Note: the PDK is modified. The flow below ran on ASAP7 with modified .lib files, in which the cells' delays, pin capacitances and power were randomly rescaled. The results are therefore not those of the original ASAP7. The other PDK files (.lef, .gds, wire RC) are unchanged.

$ cat src/rtl/game_pkg.sv
// Shared types and constants for the player movement block.
package game_pkg;

    typedef enum logic [1:0] {IDLE, ARMED, STEP, RECENTER} state_t;

    localparam int NUM_BTN = 5;
    localparam int UP      = 0;
    localparam int LEFT    = 1;
    localparam int RIGHT   = 2;
    localparam int CENTRE  = 3;
    localparam int DOWN    = 4;

    localparam int DEF_SCR_W = 640;
    localparam int DEF_SCR_H = 480;
    localparam int DEF_SPR   = 16;

    // Result of moving one axis: new coordinate and a saturation flag.
    typedef struct packed {
        logic [9:0] pos;
        logic       sat;
    } axis_t;

    // One-axis step with saturation at 0 and lim; opposing requests cancel.
    function automatic axis_t axis_step(input logic [10:0] pos,
                                        input logic [10:0] step,
                                        input logic [10:0] lim,
                                        input logic        dec,
                                        input logic        inc);
        axis_t       r;
        logic [10:0] sum;
        r.pos = pos[9:0];
        r.sat = 1'b0;
        sum   = pos + step;
        if (dec && !inc) begin
            if (pos < step) begin
                r.pos = '0;
                r.sat = 1'b1;
            end else begin
                r.pos = 10'(pos - step);
            end
        end else if (inc && !dec) begin
            if (sum > lim) begin
                r.pos = lim[9:0];
                r.sat = 1'b1;
            end else begin
                r.pos = sum[9:0];
            end
        end
        return r;
    endfunction

endpackage

$ cat src/rtl/btn_debounce.sv
// Two-flop synchroniser followed by a stable-count debouncer for one button.
module btn_debounce #(
    parameter int DB_CYCLES = 1_000_000
) (
    input  logic clk,
    input  logic rst,
    input  logic din,
    output logic dout
);
    localparam int CW = (DB_CYCLES < 2) ? 1 : $clog2(DB_CYCLES + 1);

    logic [1:0]    sync;
    logic [CW-1:0] cnt;

    // Level flips after DB_CYCLES consecutive differing samples; any agreement clears the count.
    always_ff @(posedge clk or negedge rst) begin
        if (!rst) begin
            sync <= '0;
            cnt  <= '0;
            dout <= 1'b0;
        end else begin
            sync <= {sync[0], din};
            if (sync[1] != dout) begin
                if (cnt == CW'(DB_CYCLES - 1)) begin
                    dout <= sync[1];
                    cnt  <= '0;
                end else begin
                    cnt <= cnt + 1'b1;
                end
            end else begin
                cnt <= '0;
            end
        end
    end

endmodule

$ cat src/rtl/player_move_ctrl.sv
// Sprite movement controller: debounced buttons drive a per-frame stepping FSM
// with saturating position arithmetic and a centre (recenter) command.
module player_move_ctrl
    import game_pkg::*;
#(
    parameter int DB_CYCLES = 1_000_000,
    parameter int SCR_W     = DEF_SCR_W,
    parameter int SCR_H     = DEF_SCR_H,
    parameter int SPR       = DEF_SPR
) (
    input  logic       clk,
    input  logic       rst,
    input  logic [4:0] btn,
    input  logic [1:0] sw,
    input  logic       frame_tick,
    output logic [9:0] pos_x,
    output logic [9:0] pos_y,
    output logic       moving,
    output logic       hit_edge
);
    localparam logic [10:0] X_MAX = 11'(SCR_W - SPR);
    localparam logic [10:0] Y_MAX = 11'(SCR_H - SPR);
    localparam logic [9:0]  X_CTR = 10'((SCR_W - SPR) / 2);
    localparam logic [9:0]  Y_CTR = 10'((SCR_H - SPR) / 2);

    logic [NUM_BTN-1:0] db;
    state_t             state, state_nxt;
    logic               ctr_lock;
    logic               dir_any, ctr_req;
    logic [10:0]        step;
    axis_t              ax, ay;

    genvar g;
    generate
        for (g = 0; g < NUM_BTN; g++) begin : g_db
            btn_debounce #(.DB_CYCLES(DB_CYCLES)) u_db (
                .clk  (clk),
                .rst  (rst),
                .din  (btn[g]),
                .dout (db[g])
            );
        end
    endgenerate

    assign dir_any = db[UP] | db[LEFT] | db[RIGHT] | db[DOWN];
    // Centre only fires again after it has been released since the last recenter.
    assign ctr_req = db[CENTRE] & ~ctr_lock;

    // Candidate step for both axes; only committed in the STEP cycle, which samples sw.
    always_comb begin
        step = 11'(sw) + 11'd1;
        ax   = axis_step({1'b0, pos_x}, step, X_MAX, db[LEFT], db[RIGHT]);
        ay   = axis_step({1'b0, pos_y}, step, Y_MAX, db[UP],   db[DOWN]);
    end

    // FSM state register.
    always_ff @(posedge clk or negedge rst) begin
        if (!rst) state <= IDLE;
        else      state <= state_nxt;
    end

    // Next-state logic; centre takes priority over directions.
    always_comb begin
        state_nxt = state;
        case (state)
            IDLE: begin
                if (ctr_req)      state_nxt = RECENTER;
                else if (dir_any) state_nxt = ARMED;
            end
            ARMED: begin
                if (ctr_req)         state_nxt = RECENTER;
                else if (!dir_any)   state_nxt = IDLE;
                else if (frame_tick) state_nxt = STEP;
            end
            STEP:     state_nxt = dir_any ? ARMED : IDLE;
            RECENTER: state_nxt = IDLE;
            default:  state_nxt = IDLE;
        endcase
    end

    // Position, status pulses and centre re-arm lock.
    always_ff @(posedge clk or negedge rst) begin
        if (!rst) begin
            pos_x    <= X_CTR;
            pos_y    <= Y_CTR;
            moving   <= 1'b0;
            hit_edge <= 1'b0;
            ctr_lock <= 1'b0;
        end else begin
            moving   <= 1'b0;
            hit_edge <= 1'b0;
            if (state == STEP) begin
                pos_x    <= ax.pos;
                pos_y    <= ay.pos;
                moving   <= (ax.pos != pos_x) || (ay.pos != pos_y);
                hit_edge <= ax.sat | ay.sat;
            end else if (state == RECENTER) begin
                pos_x  <= X_CTR;
                pos_y  <= Y_CTR;
                moving <= (pos_x != X_CTR) || (pos_y != Y_CTR);
            end
            if (state == RECENTER)  ctr_lock <= 1'b1;
            else if (!db[CENTRE])   ctr_lock <= 1'b0;
        end
    end

endmodule

$ cat config.mk
export PLATFORM = asap7
export DESIGN_NAME = player_move_ctrl
export DESIGN_NICKNAME = d
export VERILOG_FILES = /design/src/rtl/game_pkg.sv /design/src/rtl/btn_debounce.sv /design/src/rtl/player_move_ctrl.sv
export SDC_FILE = /design/constraint.sdc
export NUM_CORES = 1
export LEC_CHECK = 0
export BUFFER_PORTS_ARGS = -buffer_cell BUFx3_ASAP7_75t_R
export CAP_MARGIN = 10
export CORE_ASPECT_RATIO = 1.1
export CORE_MARGIN = 2.5
export CORE_UTILIZATION = 40
export CORNER = TC
export CTS_CLUSTER_DIAMETER = 40
export DETAILED_ROUTE_END_ITERATION = 10
export SYNTH_ARGS = -nofsm -noshare
export SYNTH_HDL_FRONTEND = slang
export SYNTH_SLANG_ARGS = --single-unit
export TC_NLDM_LIB_FILES = /design/modified/asap7sc7p5t_AO_RVT_TT_nldm_211120.lib /design/modified/asap7sc7p5t_INVBUF_RVT_TT_nldm_220122.lib /design/modified/asap7sc7p5t_OA_RVT_TT_nldm_211120.lib /design/modified/asap7sc7p5t_SIMPLE_RVT_TT_nldm_211120.lib /design/modified/asap7sc7p5t_SEQ_RVT_TT_nldm_220123.lib
$ cat constraint.sdc
# times in ps, capacitances in fF
create_clock -name clk -period 815 [get_ports clk]
set_input_delay 81.5 -clock clk [delete_from_list [all_inputs] [get_ports clk]]
set_output_delay 81.5 -clock clk [all_outputs]
set_load 5 [all_outputs]
$ cat asap7_excerpts/config.mk
# From asap7/config.mk (excerpt)
# The design's config.mk overrides what is set with ?=.
export DONT_USE_CELLS          = *x1p*_ASAP7* *xp*_ASAP7*
export DONT_USE_CELLS          += SDF* ICG*
export PLACE_DENSITY ?= 0.60
export MIN_ROUTING_LAYER       ?= M2
export MIN_CLK_ROUTING_LAYER   ?= M4
export MAX_ROUTING_LAYER       ?= M7
$ cat asap7_excerpts/tech.lef
# From asap7/lef/asap7_tech_1x_201209.lef (excerpt)
LAYER M2
  TYPE ROUTING ;
  DIRECTION HORIZONTAL ;
  WIDTH 0.018 ;
  PITCH 0.045 0.036 ;
END M2
LAYER M3
  TYPE ROUTING ;
  DIRECTION VERTICAL ;
  PITCH 0.036 ;
  WIDTH 0.018 ;
END M3
LAYER M4
  TYPE ROUTING ;
  DIRECTION HORIZONTAL ;
  PITCH 0.048 ;
  WIDTH 0.024 ;
END M4
LAYER M5
  TYPE ROUTING ;
  DIRECTION VERTICAL ;
  PITCH 0.048 ;
  WIDTH 0.024 ;
END M5
LAYER M6
  TYPE ROUTING ;
  DIRECTION HORIZONTAL ;
  PITCH 0.064 ;
  WIDTH 0.032 ;
END M6
LAYER M7
  TYPE ROUTING ;
  DIRECTION VERTICAL ;
  PITCH 0.064 ;
  WIDTH 0.032 ;
  TYPE ROUTING ;
  DIRECTION VERTICAL ;
END M7
# From asap7/lef/asap7sc7p5t_28_R_1x_220121a.lef (excerpt)
SITE asap7sc7p5t
  CLASS CORE ;
  SIZE 0.054 BY 0.270 ;
END asap7sc7p5t
$ cat asap7_excerpts/setRC.tcl
# From asap7/setRC.tcl (excerpt)
# Resistance in kohm and capacitance in fF, per um of wire. Final timing uses extracted values instead.
set_layer_rc -layer M2 -resistance 4.62311E-02 -capacitance 1.84542E-01
set_layer_rc -layer M3 -resistance 3.63251E-02 -capacitance 1.53955E-01
set_layer_rc -layer M4 -resistance 2.03083E-02 -capacitance 1.89434E-01
set_layer_rc -layer M5 -resistance 1.93005E-02 -capacitance 1.71593E-01
set_layer_rc -layer M6 -resistance 1.18619E-02 -capacitance 1.76146E-01
set_layer_rc -layer M7 -resistance 1.25311E-02 -capacitance 1.47030E-01
set_wire_rc -signal -resistance 3.23151E-02 -capacitance 1.73323E-01
set_wire_rc -clock -resistance 5.13971E-02 -capacitance 1.44549E-01
$ cat asap7_excerpts/modified/cells.lib
/* Modified .lib (not the original ASAP7 values) */
/* Excerpt of the modified library that the flow read. It holds, for a selection of cell families,
   the type with the most total area after synthesis (run 1). It also covers part of the worst setup
   path after synthesis (run 1). Some of that path's arcs have their delay table, with only the
   index points near the path's slews and loads. Where several tables fit an arc's edges, the
   slowest sets its delay; tables that set no delay on this path are left out. Further tables are
   examples, with their first few index points only. Units and nominal conditions, the same in each
   file, are given once. Everything else is left out. */
/* /design/modified/asap7sc7p5t_AO_RVT_TT_nldm_211120.lib (modified) */
library (asap7sc7p5t_AO_RVT_TT_nldm_211120) {
  delay_model : table_lookup;
  capacitive_load_unit (1,ff);
  leakage_power_unit : "1pW";
  time_unit : "1ps";
  voltage_unit : "1V";
  input_threshold_pct_fall : 50;
  input_threshold_pct_rise : 50;
  nom_voltage : 0.7;
  output_threshold_pct_fall : 50;
  output_threshold_pct_rise : 50;
  slew_lower_threshold_pct_fall : 10;
  slew_lower_threshold_pct_rise : 10;
  slew_upper_threshold_pct_fall : 90;
  slew_upper_threshold_pct_rise : 90;
  lu_table_template (delay_template_7x7_x1) {
    variable_1 : input_net_transition;
    variable_2 : total_output_net_capacitance;
  }
  cell (AO21x1_ASAP7_75t_R) {
    area : 0.08748;
    leakage_power () {
      value : 195.346;
    }
    pin (Y) {
      direction : output;
      function : "(A1 * A2) + (B)";
      timing () {
        related_pin : "A1";
        timing_sense : positive_unate;
        timing_type : combinational;
        cell_rise (delay_template_7x7_x1) {
          index_1 ("5, 10, 20");
          index_2 ("0.72, 1.44");
          values ( \
            "8.41425, 10.0657", \
            "8.97335, 10.6241", \
            "10.0003, 11.6528" \
          );
        }
      }
    }
    pin (A1) {
      direction : input;
      capacitance : 0.628308;
    }
    pin (A2) {
      direction : input;
      capacitance : 0.644123;
    }
    pin (B) {
      direction : input;
      capacitance : 0.644933;
    }
  }
}
/* /design/modified/asap7sc7p5t_INVBUF_RVT_TT_nldm_220122.lib (modified) */
library (asap7sc7p5t_INVBUF_RVT_TT_nldm_211120) {
  lu_table_template (delay_template_7x7_x1) {
    variable_1 : input_net_transition;
    variable_2 : total_output_net_capacitance;
  }
  cell (BUFx2_ASAP7_75t_R) {
    area : 0.0729;
    leakage_power () {
      value : 223.739;
    }
    pin (Y) {
      direction : output;
      function : "A";
      timing () {
        related_pin : "A";
        timing_sense : positive_unate;
        timing_type : combinational;
        cell_fall (delay_template_7x7_x1) {
          index_1 ("5, 10, 20");
          index_2 ("2.88, 5.76, 11.52, 23.04");
          values ( \
            "20.657, 25.7093, 35.0004, 53.082", \
            "22.2957, 27.3486, 36.6401, 54.7548", \
            "25.7463, 30.7349, 40.1244, 58.2301" \
          );
        }
      }
    }
    pin (A) {
      direction : input;
      capacitance : 0.657163;
    }
  }
  cell (INVx1_ASAP7_75t_R) {
    area : 0.04374;
    leakage_power () {
      value : 56.2747;
    }
    pin (Y) {
      direction : output;
      function : "!A";
      timing () {
        related_pin : "A";
        timing_sense : negative_unate;
        timing_type : combinational;
        cell_rise (delay_template_7x7_x1) {
          index_1 ("5, 10, 20, 40");
          index_2 ("0.72, 1.44, 2.88, 5.76, 11.52");
          values ( \
            "3.72986, 5.31428, 8.41077, 14.5668, 26.8332", \
            "4.69765, 6.27259, 9.34897, 15.5185, 27.7784", \
            "6.26033, 8.24504, 11.4289, 17.5271, 29.7226", \
            "8.47255, 11.1772, 15.2475, 21.5794, 33.757" \
          );
        }
      }
    }
    pin (A) {
      direction : input;
      capacitance : 0.768711;
    }
  }
}
/* /design/modified/asap7sc7p5t_OA_RVT_TT_nldm_211120.lib (modified) */
library (asap7sc7p5t_OA_RVT_TT_nldm_211120) {
  lu_table_template (delay_template_7x7_x1) {
    variable_1 : input_net_transition;
    variable_2 : total_output_net_capacitance;
  }
  cell (OA31x2_ASAP7_75t_R) {
    area : 0.2187;
    pin (Y) {
      direction : output;
      function : "(A1 * B1) + (A2 * B1) + (A3 * B1)";
      timing () {
        related_pin : "A3";
        timing_sense : positive_unate;
        timing_type : combinational;
        cell_fall (delay_template_7x7_x1) {
          index_1 ("10, 20");
          index_2 ("1.44, 2.88");
          values ( \
            "16.9493, 19.362", \
            "18.8841, 21.2855" \
          );
        }
      }
    }
    pin (A1) {
      direction : input;
      capacitance : 1.0052;
    }
    pin (A2) {
      direction : input;
      capacitance : 1.0104;
    }
    pin (A3) {
      direction : input;
      capacitance : 1.21255;
    }
    pin (B1) {
      direction : input;
      capacitance : 0.572052;
    }
  }
  cell (OAI21x1_ASAP7_75t_R) {
    area : 0.11664;
    leakage_power () {
      value : 137.283;
    }
    pin (Y) {
      direction : output;
      function : "(!A1 * !A2) + (!B)";
    }
    pin (A1) {
      direction : input;
      capacitance : 1.26814;
    }
    pin (A2) {
      direction : input;
      capacitance : 1.08585;
    }
    pin (B) {
      direction : input;
      capacitance : 1.42579;
    }
  }
}
/* /design/modified/asap7sc7p5t_SIMPLE_RVT_TT_nldm_211120.lib (modified) */
library (asap7sc7p5t_SIMPLE_RVT_TT_nldm_211120) {
  lu_table_template (delay_template_7x7_x1) {
    variable_1 : input_net_transition;
    variable_2 : total_output_net_capacitance;
  }
  power_lut_template (power_template_7x7_x1) {
    variable_1 : input_transition_time;
    variable_2 : total_output_net_capacitance;
  }
  cell (AND3x1_ASAP7_75t_R) {
    area : 0.08748;
    leakage_power () {
      value : 188.421;
    }
    pin (Y) {
      direction : output;
      function : "(A * B * C)";
      timing () {
        related_pin : "C";
        timing_sense : positive_unate;
        timing_type : combinational;
        cell_fall (delay_template_7x7_x1) {
          index_1 ("20, 40, 80");
          index_2 ("0.72, 1.44");
          values ( \
            "18.6478, 21.0899", \
            "23.6396, 26.1851", \
            "30.5229, 33.1995" \
          );
        }
      }
      internal_power () {
        related_pin : "C";
        rise_power (power_template_7x7_x1) {
          index_1 ("5, 10, 20");
          index_2 ("0.72, 1.44, 2.88");
          values ( \
            "0.0634589, 0.066227, 0.0692023", \
            "0.0613721, 0.0640134, 0.0670065", \
            "0.0582956, 0.0606921, 0.0621789" \
          );
        }
      }
    }
    pin (A) {
      direction : input;
      capacitance : 0.743091;
    }
    pin (B) {
      direction : input;
      capacitance : 0.696799;
    }
    pin (C) {
      direction : input;
      capacitance : 0.695885;
    }
  }
  cell (FAx1_ASAP7_75t_R) {
    area : 0.20412;
    leakage_power () {
      value : 381.94;
    }
    pin (CON) {
      direction : output;
      function : "(!A * !B) + (!A * !CI) + (!B * !CI)";
      timing () {
        related_pin : "CI";
        timing_sense : negative_unate;
        timing_type : combinational;
        when : "(A * !B)";
        cell_fall (delay_template_7x7_x1) {
          index_1 ("5, 10, 20");
          index_2 ("0.72, 1.44, 2.88, 5.76");
          values ( \
            "7.76402, 10.1149, 14.7288, 23.8886", \
            "8.67955, 11.0373, 15.6553, 24.8123", \
            "10.3869, 12.7595, 17.4296, 26.5327" \
          );
        }
      }
    }
    pin (SN) {
      direction : output;
      function : "(A * B * !CI) + (A * !B * CI) + (!A * B * CI) + (!A * !B * !CI)";
    }
    pin (A) {
      direction : input;
      capacitance : 1.75388;
    }
    pin (B) {
      direction : input;
      capacitance : 1.91684;
    }
    pin (CI) {
      direction : input;
      capacitance : 1.43468;
    }
  }
  cell (NAND2x1_ASAP7_75t_R) {
    area : 0.08748;
    leakage_power () {
      value : 96.7096;
    }
    pin (Y) {
      direction : output;
      function : "(!A) + (!B)";
      timing () {
        related_pin : "B";
        timing_sense : negative_unate;
        timing_type : combinational;
        cell_fall (delay_template_7x7_x1) {
          index_1 ("20, 40, 80");
          index_2 ("5.76, 11.52");
          values ( \
            "24.6863, 40.2595", \
            "31.117, 46.8682", \
            "40.8985, 59.6677" \
          );
        }
      }
      internal_power () {
        related_pin : "B";
        rise_power (power_template_7x7_x1) {
          index_1 ("5, 10");
          index_2 ("0.72, 1.44, 2.88");
          values ( \
            "0.118276, 0.122981, 0.126792", \
            "0.113623, 0.117309, 0.121573" \
          );
        }
      }
    }
    pin (A) {
      direction : input;
      capacitance : 0.891165;
    }
    pin (B) {
      direction : input;
      capacitance : 0.891298;
    }
  }
  cell (NOR2x1_ASAP7_75t_R) {
    area : 0.08748;
    leakage_power () {
      value : 128.018;
    }
    pin (Y) {
      direction : output;
      function : "(!A * !B)";
      timing () {
        related_pin : "A";
        timing_sense : negative_unate;
        timing_type : combinational;
        cell_rise (delay_template_7x7_x1) {
          index_1 ("5, 10, 20");
          index_2 ("0.72, 1.44, 2.88");
          values ( \
            "6.55228, 8.53302, 12.4351", \
            "7.6138, 9.61018, 13.5326", \
            "9.2992, 11.5207, 15.4641" \
          );
        }
      }
    }
    pin (A) {
      direction : input;
      capacitance : 0.951292;
    }
    pin (B) {
      direction : input;
      capacitance : 0.966321;
    }
  }
  cell (OR3x1_ASAP7_75t_R) {
    area : 0.08748;
    leakage_power () {
      value : 118.544;
    }
    pin (Y) {
      direction : output;
      function : "(A) + (B) + (C)";
    }
    pin (A) {
      direction : input;
      capacitance : 0.763047;
    }
    pin (B) {
      direction : input;
      capacitance : 0.71345;
    }
    pin (C) {
      direction : input;
      capacitance : 0.713819;
    }
  }
  cell (OR4x1_ASAP7_75t_R) {
    area : 0.10206;
    pin (Y) {
      direction : output;
      function : "(A) + (B) + (C) + (D)";
      timing () {
        related_pin : "B";
        timing_sense : positive_unate;
        timing_type : combinational;
        cell_fall (delay_template_7x7_x1) {
          index_1 ("5, 10");
          index_2 ("0.72, 1.44, 2.88");
          values ( \
            "27.127, 30.341, 35.5646", \
            "27.9306, 31.1529, 36.363" \
          );
        }
      }
    }
    pin (A) {
      direction : input;
      capacitance : 0.769066;
    }
    pin (B) {
      direction : input;
      capacitance : 0.711893;
    }
    pin (C) {
      direction : input;
      capacitance : 0.706632;
    }
    pin (D) {
      direction : input;
      capacitance : 0.731729;
    }
  }
  cell (TIEHIx1_ASAP7_75t_R) {
    area : 0.04374;
    leakage_power () {
      value : 1.66598;
    }
    pin (H) {
      direction : output;
      function : "1";
    }
  }
  cell (XOR2x2_ASAP7_75t_R) {
    area : 0.16038;
    leakage_power () {
      value : 323.048;
    }
    pin (Y) {
      direction : output;
      function : "(A * !B) + (!A * B)";
      timing () {
        related_pin : "A";
        timing_sense : positive_unate;
        timing_type : combinational;
        when : "!B";
        cell_rise (delay_template_7x7_x1) {
          index_1 ("5, 10, 20");
          index_2 ("1.44, 2.88, 5.76");
          values ( \
            "12.9905, 15.1936, 18.9694", \
            "13.6708, 15.8724, 19.6481", \
            "14.9322, 17.1235, 20.8861" \
          );
        }
      }
    }
    pin (A) {
      direction : input;
      capacitance : 1.04055;
    }
    pin (B) {
      direction : input;
      capacitance : 1.0984;
    }
  }
}
/* /design/modified/asap7sc7p5t_SEQ_RVT_TT_nldm_220123.lib (modified) */
library (asap7sc7p5t_SEQ_RVT_TT_nldm_220123) {
  lu_table_template (delay_template_7x7) {
    variable_1 : input_net_transition;
    variable_2 : total_output_net_capacitance;
  }
  power_lut_template (passive_power_template_7x1) {
    variable_1 : input_transition_time;
  }
  cell (DFFASRHQNx1_ASAP7_75t_R) {
    area : 0.37908;
    leakage_power () {
      value : 320.296;
    }
    pin (QN) {
      direction : output;
      function : "IQN";
      timing () {
        related_pin : "CLK";
        timing_sense : non_unate;
        timing_type : rising_edge;
        cell_rise (delay_template_7x7) {
          index_1 ("5, 10, 20");
          index_2 ("0.72, 1.44, 2.88");
          values ( \
            "30.7716, 33.8836, 39.001", \
            "31.8064, 34.9174, 40.0382", \
            "33.8197, 36.941, 42.0563" \
          );
        }
      }
    }
    pin (CLK) {
      direction : input;
      capacitance : 0.541592;
      internal_power () {
        when : "(!D * !RESETN * !SETN * !QN)";
        rise_power (passive_power_template_7x1) {
          index_1 ("5, 10");
          values ( \
            "0.173559, 0.17167" \
          );
        }
      }
    }
    pin (D) {
      direction : input;
      capacitance : 0.657164;
    }
    pin (RESETN) {
      direction : input;
      capacitance : 0.865554;
    }
    pin (SETN) {
      direction : input;
      capacitance : 1.26296;
    }
    ff (IQN,IQNN) {
      clear : "!SETN";
      clocked_on : "CLK";
      next_state : "!D";
      preset : "!RESETN";
    }
  }
}
# results with the modified .lib
# Word-level counts from Yosys, hierarchy flattened
# Cells that the tools add are included.
[op_classes] reduce_logical=18 n_bitwise=6 n_addsub=10 n_lt_le_gt_ge=4 n_mux=38 n_eq_ne=20
[op_table] cell="$mux 20" count=10
[op_table] cell="$add 20x1->20 const B" count=5
[op_table] cell="$eq 20x20->1 const B" count=5
[op_table] cell="$mux 10" count=8
[op_table] cell="$mux 11" count=4
[op_table] cell="$add 10x3->11" count=2
[op_table] cell="$lt 10x3->1" count=2
[op_table] cell="$ne 10x10->1" count=2
[op_table] cell="$sub 10x3->10" count=2
[op_table] cell="$reduce_and 2->1" count=6
[op_table] cell="$gt 11x10->1 const B" count=1
[op_table] cell="$gt 11x9->1 const B" count=1
[op_table] cell="$mux 1" count=10
[op_table] cell="$mux 2" count=5
[op_table] cell="$ne 10x8->1 const B" count=1
[op_table] cell="$ne 10x9->1 const B" count=1
[op_table] cell="$pmux 2 s4" count=1
[op_table] cell="$ne 1x1->1" count=5
[op_table] cell="$eq 2x2->1 const B" count=2
[op_table] cell="$logic_and 1x1->1" count=4
[op_table] cell="$logic_not 1->1" count=4
[op_table] cell="$ne 4x4->1 const B" count=1
[op_table] cell="$or 1x1->1" count=4
[op_table] cell="$add 2x1->3 const B" count=1
[op_table] cell="8 further kinds" count=9
[word_totals] ff_bits=140 wordCells=117 output_inout_bits=22 inputBits=10

# Logic depth before layout (Yosys ltp)
# Gate-level depths: netlist (run 1).
[logic_depth] depth_word=9 mapped_depth=15 mapped_depth_nobuf=14

# Modules after synthesis
# Synthesis (run 1) repeated with hierarchy kept, for this count alone.
[hier_totals] cells_unflattened=967 hier_area_um2=135.492
[modules_own_cells] module="btn_debounce" cells_each=112 seq_area_each_um2=8.719 instances=5 area_per_inst_um2=17.190
[modules_own_cells] module="player_move_ctrl" cells_each=407 seq_area_each_um2=9.477 instances=1 area_per_inst_um2=49.543

# Worst setup path after synthesis (run 1)
# Ideal clock, no wire load.
[synth_timing] path_kind="input-to-reg" startpoint="in sw[0]" endpoint="reg moving" path_stages=15 n_path_buf=1 arrival_time_ps=441.6 required_time_ps=810.2 setup_slack_ps=368.6 setup_time_ps=4.8 path_cell_list="BUFx2 INVx1 AND2x2 FAx1 INVx1 FAx1 INVx1 AND5x1 NAND2x1 AND3x1 OR4x1 OR4x1 OR4x1 OR5x1 OA31x2"
[synth_between] elab_chain_cells=9 word_cells_on_any_way=21
[synth_lines] element="start, declared" line_no="player_move_ctrl.sv:14" source="input logic [1:0] sw,"
[synth_lines] element="$add 2x1->3 *" line_no="player_move_ctrl.sv:51" source="step = 11'(sw) + 11'd1;"
[synth_lines] element="$add 10x3->11" line_no="game_pkg.sv:33" source="sum = pos + step;"
[synth_lines] element="$gt 11x10->1 / $gt 11x9->1 (equally long branches)" line_no="game_pkg.sv:42" source="if (sum > lim) begin"
[synth_lines] element="$mux 10" line_no="game_pkg.sv:42"
[synth_lines] element="$mux 11" line_no="game_pkg.sv:41" source="end else if (inc && !dec) begin"
[synth_lines] element="$mux 11" line_no="game_pkg.sv:34" source="if (dec && !inc) begin"
[synth_lines] element="$ne 10x10->1" line_no="player_move_ctrl.sv:95" source="moving <= (ax.pos != pos_x) || (ay.pos != pos_y);"
[synth_lines] element="$logic_or 1x1->1 *" line_no="player_move_ctrl.sv:95"
[synth_lines] element="$mux 1 *" line_no="player_move_ctrl.sv:92" source="if (state == STEP) begin"
[synth_lines] element="end signal, assigned" line_no="player_move_ctrl.sv:95"
[synth_lines] element="end signal, assigned" line_no="player_move_ctrl.sv:100" source="moving <= (pos_x != X_CTR) || (pos_y != Y_CTR);"
[synth_lines] element="end, declared" line_no="player_move_ctrl.sv:18" source="output logic moving,"
# Mark *: on every way between the ends. The rest lies on a longest branch, timed or not.
# A chain may end at the register's enable or synchronous reset.

# Worst setup path after layout (run 1)
[layout_timing] startpoint="reg pos_x[0]" endpoint="reg moving"
[layout_between] elab_chain_cells=8 word_cells_on_any_way=14
[layout_lines] element="start, declared" line_no="player_move_ctrl.sv:16" source="output logic [9:0] pos_x,"
[layout_lines] element="start signal, assigned" line_no="player_move_ctrl.sv:93" source="pos_x <= ax.pos;"
[layout_lines] element="$add 10x3->11" line_no="game_pkg.sv:33"
[layout_lines] element="$gt 11x10->1" line_no="game_pkg.sv:42"
[layout_lines] element="$mux 10" line_no="game_pkg.sv:42"
[layout_lines] element="$mux 11" line_no="game_pkg.sv:41"
[layout_lines] element="$mux 11" line_no="game_pkg.sv:34"
[layout_lines] element="$ne 10x10->1" line_no="player_move_ctrl.sv:95"
[layout_lines] element="$logic_or 1x1->1" line_no="player_move_ctrl.sv:95"
[layout_lines] element="$mux 1 *" line_no="player_move_ctrl.sv:92"
# Marks and branches as above.

# Use of the excerpt's cells after synthesis (run 1)
[synth_cells_by_type] cell_type="DFFASRHQNx1" count=140 total_area_um2=53.071
[synth_cells_by_type] cell_type="AND3x1" count=97 total_area_um2=8.486
[synth_cells_by_type] cell_type="NAND2x1" count=78 total_area_um2=6.823
[synth_cells_by_type] cell_type="OR3x1" count=57 total_area_um2=4.986
[synth_cells_by_type] cell_type="XOR2x2" count=30 total_area_um2=4.811
[synth_cells_by_type] cell_type="OAI21x1" count=32 total_area_um2=3.732
[synth_cells_by_type] cell_type="AO21x1" count=36 total_area_um2=3.149
[synth_cells_by_type] cell_type="INVx1" count=72 total_area_um2=3.149
[synth_cells_by_type] cell_type="BUFx2" count=31 total_area_um2=2.260
[synth_cells_by_type] cell_type="OR4x1" count=17 total_area_um2=1.735
[synth_cells_by_type] cell_type="FAx1" count=7 total_area_um2=1.429
[synth_cells_by_type] cell_type="OA31x2" count=6 total_area_um2=1.312
[synth_cells_by_type] cell_type="NOR2x1" count=10 total_area_um2=0.875
[synth_cells_by_type] cell_type="TIEHIx1" count=1 total_area_um2=0.044
[synth_cells_by_type] cell_type="other types (25)" count=244 total_area_um2=27.017
[synth_cells_by_type] cell_type="total" count=858 total_area_um2=122.880

# Worst setup path after synthesis (run 1), arc by arc
# Ideal clock, no wire load.
[synth_launch] path_kind="input-to-reg" port_arrival_ps=81.5
[synth_path_arcs] cell_type="BUFx2" arc="A to Y" edges="fall to fall" input_transition_ps=0.0 fanout=10 output_load_fF=7.84 arc_delay_ps=27.4 t_out_ps=108.9
[synth_path_arcs] cell_type="INVx1" arc="A to Y" edges="fall to rise" input_transition_ps=29.2 fanout=6 output_load_fF=4.61 arc_delay_ps=16.9 t_out_ps=125.8
[synth_path_arcs] cell_type="AND2x2" arc="B to Y" edges="rise to rise" input_transition_ps=24.4 fanout=2 output_load_fF=2.06 arc_delay_ps=24.4 t_out_ps=150.2
[synth_path_arcs] cell_type="FAx1" arc="CI to CON" edges="rise to fall" input_transition_ps=13.6 fanout=1 output_load_fF=0.77 arc_delay_ps=9.5 t_out_ps=159.7
[synth_path_arcs] cell_type="INVx1" arc="A to Y" edges="fall to rise" input_transition_ps=14.5 fanout=1 output_load_fF=1.43 arc_delay_ps=7.1 t_out_ps=166.8
[synth_path_arcs] cell_type="FAx1" arc="CI to CON" edges="rise to fall" input_transition_ps=8.9 fanout=4 output_load_fF=3.13 arc_delay_ps=16.2 t_out_ps=183.0
[synth_path_arcs] cell_type="INVx1" arc="A to Y" edges="fall to rise" input_transition_ps=28.8 fanout=3 output_load_fF=2.03 arc_delay_ps=11.0 t_out_ps=194.0
[synth_path_arcs] cell_type="AND5x1" arc="D to Y" edges="rise to rise" input_transition_ps=13.4 fanout=5 output_load_fF=3.66 arc_delay_ps=48.5 t_out_ps=242.5
[synth_path_arcs] cell_type="NAND2x1" arc="B to Y" edges="rise to fall" input_transition_ps=37.8 fanout=9 output_load_fF=6.57 arc_delay_ps=32.6 t_out_ps=275.2
[synth_path_arcs] cell_type="AND3x1" arc="C to Y" edges="fall to fall" input_transition_ps=45.0 fanout=1 output_load_fF=0.71 arc_delay_ps=24.5 t_out_ps=299.6
[synth_path_arcs] cell_type="OR4x1" arc="B to Y" edges="fall to fall" input_transition_ps=8.5 fanout=1 output_load_fF=0.71 arc_delay_ps=27.6 t_out_ps=327.2
[synth_path_arcs] cell_type="OR4x1" arc="C to Y" edges="fall to fall" input_transition_ps=11.0 fanout=1 output_load_fF=0.73 arc_delay_ps=29.5 t_out_ps=356.7
[synth_path_arcs] cell_type="OR4x1" arc="D to Y" edges="fall to fall" input_transition_ps=11.2 fanout=1 output_load_fF=0.60 arc_delay_ps=29.4 t_out_ps=386.1
[synth_path_arcs] cell_type="OR5x1" arc="D to Y" edges="fall to fall" input_transition_ps=10.4 fanout=1 output_load_fF=1.21 arc_delay_ps=38.7 t_out_ps=424.9
[synth_path_arcs] cell_type="OA31x2" arc="A3 to Y" edges="fall to fall" input_transition_ps=15.7 fanout=1 output_load_fF=0.65 arc_delay_ps=16.7 t_out_ps=441.6
[synth_path_end] arrival_time_ps=441.6 required_time_ps=810.2 setup_slack_ps=368.6

# results with the modified .lib
==> results of run 1 <==
## flip-flops by register name, summed over array words and instances (netlist names)
name and cells:
ctr_lock 1, g_db.u_db.cnt 100, g_db.u_db.dout 5, g_db.u_db.sync 10, hit_edge 1, moving 1
pos_x 10, pos_y 10, state 2
## worst min-delay path: cells and delay by family
family,cells,cell delay (ps)
buffers and inverters,1,14
AO/OA/AOI/OAI,2,15
## path summary, 6_finish.rpt
path                                       from                    to  slack (ps)
setup reg to reg                       pos_x[0]                moving         417
min in group asynchronous                   rst              pos_x[6]          39
max in group asynchronous                   rst              pos_y[7]         583
hold reg to reg            g_db[2].u_db.sync[0]  g_db[2].u_db.sync[1]          24
setup / recovery                       pos_x[0]                moving         417
hold / removal                       frame_tick              state[0]          13
## metrics by stage
step / hold slack, ps / std cells / setup WS [ps] / cell area, µm² / power, mW
6_report: 13.1 / 1168 / 417 / 140 / 0.287
5_1_grt: 7.08 / 1168 / 409 / 140 / 0.301
4_1_cts: 10.0 / 1168 / 422 / 140 / 0.292
3_5_place_dp: 28.7 / 1132 / 346 / 133 / 0.111
3_3_place_gp: 28.9 / 1132 / 351 / 133 / 0.111
2_1_floorplan: 27.1 / 997 / 369 / 129 / 0.103
## cell usage after synthesis, types with 16 or more instances
library cell and number:
NAND2x1 78, OAI21x1 32, AO21x1 36, DFFASRHQNx1 140, OA211x2 16, AND4x1 24, XOR2x2 30, OR2x2 30
AND3x1 97, OR4x1 17, BUFx2 31, AND2x2 48, OA21x2 31, INVx1 72, OR3x1 57
## kinds of logic (layout without fill, tap and decap cells)
kind of cell    count (synthesis)  in the layout  synth area share [%]
other cells                     1            140                0.0356
simple gates                  396            396                  29.6
fa+ha+maj                       8              8                  1.27
buf+inv                       103            140                  4.40
compound gates                166            166                  15.8
xor+xnor                       44             44                  5.74
flops                         140            140                  43.2
## per-layer routing
metal  wire length (µm)  up-vias
M1                    -     3219
M2                  988     5085
M3                 1290      436
M4                  183       46
M5                   43        0
M6                    0        0
M7                    0        -
## power by group
group | leakage (nW) | internal (mW) | switching, mW
clock network | 13.8 | 0.0843 | 0.0940
registers | 22.8 | 0.0787 | 0.00314
logic | 114 | 0.00709 | 0.0201
total | 150 | 0.170 | 0.117
## final cells by class
class / count / share of cell area (%)
inverter: 72 / 2.25
clock inverter: 5 / 0.271
timing repair buffer: 37 / 2.32
tie: 140 / 4.38
multi-input combinational: 614 / 46.1
sequential: 140 / 38.0
clock buffer: 26 / 3.90
tap: 134 / 2.80
## what timing repair did
action                                 4_1_cts  5_1_grt
hold buffers                                 5        0
gates resized for setup                      0        0
endpoints found under the hold margin        5        0
==> impl_metrics.env, run 1 <==
export IMPL_synth_area_um2=123
export IMPL_rsz0062_at_grt="no"
export IMPL_hp_class="in -> reg"
export IMPL_final_core_util_pct=46.4
export IMPL_crit_top_cell="OR4x1"
export IMPL_yosys_register_bits=140
export IMPL_max_vdd_ir_drop_mv=1.22
export IMPL_vias_per_cell=7.52
export IMPL_drv_cap=0
export IMPL_use_m3_pct=12.0
export IMPL_drc_errors=0
export IMPL_wl_mm=2.50
export IMPL_syn_avg_cell_area_um2=0.143
export IMPL_path_clk_slew_ps=16
export IMPL_vias=8786
export IMPL_synth_seq_area_share_pct=43.2
export IMPL_final_net_count=1039
export IMPL_worst_setup_path_end_kind="flip-flop"
export IMPL_grt_overflow=0
export IMPL_fmax_mhz=2510
export IMPL_grt_pass1_wl_mm=3.97
export IMPL_cts_path_max_buffers=2
export IMPL_hpwl_mm=1.77
export IMPL_crit_cells=13
export IMPL_skew_ps=7.01
export IMPL_num_antenna_cells=0
export IMPL_die_h_um=23.4
export IMPL_power_per_cell_area_mw_per_mm2=2060
export IMPL_tns_ps=0
export IMPL_ant_nets=0
export IMPL_dieArea_um2=508
export IMPL_drtIter0Drc=209
export IMPL_yosys_warnings=1
export IMPL_place_congestion=0.555
export IMPL_globalRoutem4Util_pct=1.58
export IMPL_rows=67
export IMPL_p_leak_nw=150
export IMPL_n_fill_cell=1592
export IMPL_min_period_ps=398
export IMPL_cts_sinks=140
export IMPL_io_pins=32
export IMPL_layout_drive_gt1_share_pct=25.1
export IMPL_cp_slowest_cell="AND5x1"
export IMPL_cp_top_family="simple AND/OR/NAND/NOR gates"
export IMPL_regArea_um2=53.1
export IMPL_synthCells=858
export IMPL_start_util_pct=40.8
export IMPL_async_reset_ff_share_pct=100
export IMPL_min_period_over_period_pct=48.9
export IMPL_synthTopCellsByArea="DFFASRHQNx1 43%, AND3x1 6.9%, NAND2x1 5.6%, OR3x1 4.1%, XOR2x2 3.9%"
export IMPL_final_cell_mix="140 x DFFASRHQNx1, 140 x TIEHIx1, 97 x AND3x1, 78 x NAND2x1, 72 x INVx1"
export IMPL_yosysTopAreaCell="DFFASRHQNx1"
export IMPL_relSlewSlack_pct=22.2
export IMPL_yosysTopAreaCellShare_pct=43.2
export IMPL_start_kind="flip-flop"
export IMPL_hold_viol_final=0
export IMPL_slew_violations=0
export IMPL_crit_fanout=9
export IMPL_grt_max_degree=79
export IMPL_synth_ff_type="DFFASRHQNx1"
export IMPL_cts_htree_levels=4
export IMPL_worst_pin_slew_ps=249
export IMPL_io_buffers=31
export IMPL_coreArea_um2=301
export IMPL_critPathKind="reg -> reg"
export IMPL_area_delta_synth_final_pct=13.7
export IMPL_r2r_cells=13
export IMPL_cts_setup_buffers=0
export IMPL_grtUsageTotal_pct=5.86
export IMPL_m2_usage_pct=13.5
export IMPL_cp_buffers_inverters=2
export IMPL_cts_root_buf="BUFx4"
export IMPL_path_cells="AND2x2 > FAx1 > INVx1 > FAx1 > INVx1 > AND5x1 > NAND2x1 > AND3x1 > OR4x1 > OR4x1 > OR4x1 > OR5x1 > OA31x2"
export IMPL_tritoncts="built"
export IMPL_die_width_um=21.7
export IMPL_wl_per_cell_um=2.14
export IMPL_grt_pass1_vias=7681
export IMPL_clk_latency_ps=89
export IMPL_max_stage_delay_ps=51
export IMPL_setup_viol=0
export IMPL_outcome="finished clean"
export IMPL_holdPathStages=3
export IMPL_crit_required_ps=896
export IMPL_cts_buffers=17
export IMPL_yosysUniqueCellTypes=39
export IMPL_firstDrtPassIters=6
export IMPL_multiInputGateArea_um2=64.4
export IMPL_grt_busiest_layer="M2"
export IMPL_worstPathArrival_ps=480
Note: power is estimated with default switching activity, not from simulation.
==> run 2: changes to the inputs <==
- clock period: 815 -> 330 ps (I/O delays scaled with it)
# results with the modified .lib
==> run 2 against run 1 <==
Compared with the run above: first-iteration DRC count down 9.6%; via count up 3.5%; maximum frequency increased by 23%; sequential power up 140%; utilization is 3.5 points higher; largest power group unchanged; highest routed layer unchanged.
==> impl_metrics.env, run 2 (same netlist as run 1, synthesis figures left out) <==
export IMPL_drtIter0Drc=189
export IMPL_place_congestion=0.577
export IMPL_min_period_ps=325
export IMPL_dieArea_um2=508
export IMPL_vias=9096
export IMPL_r2r_setup_slack_ps=5
export IMPL_num_antenna_cells=0
export IMPL_hp_class="in -> reg"
export IMPL_layout_cells_non_filler=1280
export IMPL_power_per_cell_area_mw_per_mm2=4970
export IMPL_layout_drive_gt1_share_pct=33.2
export IMPL_n_fill_cell=1613
export IMPL_place_area_um2=141
export IMPL_crit_fanout=5
export IMPL_cts_buffers=17
export IMPL_cts_htree_levels=4
export IMPL_die_width_um=21.7
export IMPL_clk_latency_ps=92
export IMPL_io_buffers=31
export IMPL_drv_cap=0
export IMPL_rows=67
export IMPL_multiInputGateArea_um2=64.8
export IMPL_worst_pin_slew_ps=146
export IMPL_dp_cells=1214
export IMPL_coreArea_um2=301
export IMPL_cts_path_max_buffers=2
export IMPL_area_delta_synth_final_pct=22.3
export IMPL_worst_setup_path_end_kind="flip-flop"
export IMPL_start_kind="flip-flop"
export IMPL_tns_ps=0
export IMPL_hpwl_mm=1.93
export IMPL_worstPathArrival_ps=401
export IMPL_max_vdd_ir_drop_mv=3.26
export IMPL_final_cell_mix="140 x DFFASRHQNx1, 140 x TIEHIx1, 112 x BUFx3, 97 x AND3x1, 75 x NAND2x1"
export IMPL_start_util_pct=40.8
export IMPL_critPathKind="reg -> reg"
export IMPL_final_net_count=1150
export IMPL_die_h_um=23.4
export IMPL_tritoncts="built"
export IMPL_rsz0062_at_grt="yes"
export IMPL_outcome="finished clean"
export IMPL_cts_sinks=140
export IMPL_vias_per_cell=7.11
export IMPL_drc_errors=0
export IMPL_wl_per_cell_um=2.06
export IMPL_p_leak_nw=182
export IMPL_skew_ps=10.6
export IMPL_io_pins=32
export IMPL_whs_ps=5.64
export IMPL_grt_max_degree=44
export IMPL_slew_violations=0
export IMPL_path_clk_slew_ps=17
export IMPL_min_period_over_period_pct=98.3
export IMPL_regArea_um2=53.1
export IMPL_grtUsageTotal_pct=6.21
export IMPL_stdcell_area_um2=150
export IMPL_relSlewSlack_pct=54.2
export IMPL_wl_mm=2.64
export IMPL_grt_pass1_vias=8193
export IMPL_cts_root_buf="BUFx4"
export IMPL_setup_viol=0
export IMPL_firstDrtPassIters=4
export IMPL_largest_reg_flops=100
export IMPL_regMostFlops="g_db.u_db.cnt"
export IMPL_grt_overflow=0
export IMPL_ant_nets=0
export IMPL_crit_required_ps=407
export IMPL_hold_viol_final=0
export IMPL_grt_pass1_wl_mm=4.22
export IMPL_fmax_mhz=3080
==> run 2: worst max-delay path, stage by stage, from the launching register on <==
cell and delay (ps):
DFFASRHQNx1 38, OR5x1 48, OR5x1 40, OR2x2 23
OR3x1 32, OR2x2 24, OR3x2 33, OR3x1 33
XOR2x2 21, AND2x2 16
==> run 2: final cells by class <==
class	count	share of cell area (%)
clock buffer	26	3.76
clock inverter	6	0.349
inverter	72	2.12
multi-input combinational	614	43.1
sequential	140	35.3
tap	134	2.60
tie	140	4.08
timing repair buffer	148	8.68
==> run 2: path summary, 6_finish.rpt <==
path | to | depth (start not counted) | startpoint
setup / recovery | g_db[1].u_db.cnt[17] | 9 | g_db[1].u_db.cnt[1]
hold reg to reg | g_db[1].u_db.sync[1] | 1 | g_db[1].u_db.sync[0]
max in group asynchronous | g_db[4].u_db.cnt[13] | 4 | rst
hold / removal | pos_x[1] | 5 | sw[1]
setup reg to reg | g_db[1].u_db.cnt[17] | 9 | g_db[1].u_db.cnt[1]
min in group asynchronous | pos_x[7] | 3 | rst
==> run 2: metrics by stage <==
step	worst slack (ps)	utilization [%]	total power, mW
3_5_place_dp	-9.10	47.0	0.283
2_1_floorplan	-12.2	-	0.256
6_report	5.46	49.9	0.747
4_1_cts	3.65	49.8	0.754
5_1_grt	-0.834	49.9	0.776
3_3_place_gp	-7.51	47.0	0.282
==> run 2: per-layer routing <==
metal  wire length, µm  share of wire [%]  track usage (%)  vias up
M1                   -                  -                -     3443
M2                1080                 41             14.6     5234
M3                1330                 50             12.7      382
M4                 196                7.4             1.73       37
M5                  38                1.4             1.11        0
M6                   0                  0                0        0
M7                   0                  0                0        -
==> run 2: where the power goes <==
group / switching (mW) / internal (mW)
sequential: 0.00479 / 0.194
clock: 0.245 / 0.219
combinational: 0.0575 / 0.0259
==> run 2: repair_timing <==
| action | CTS | global route |
|---|---|---|
| setup buffers | 2 | 5 |
| pin swaps | 3 | 3 |
| hold buffers | 27 | 0 |
| endpoints found under the setup margin | 4 | 6 |
| gates resized for setup | 1 | 3 |
| hold endpoints to repair | 45 | 0 |
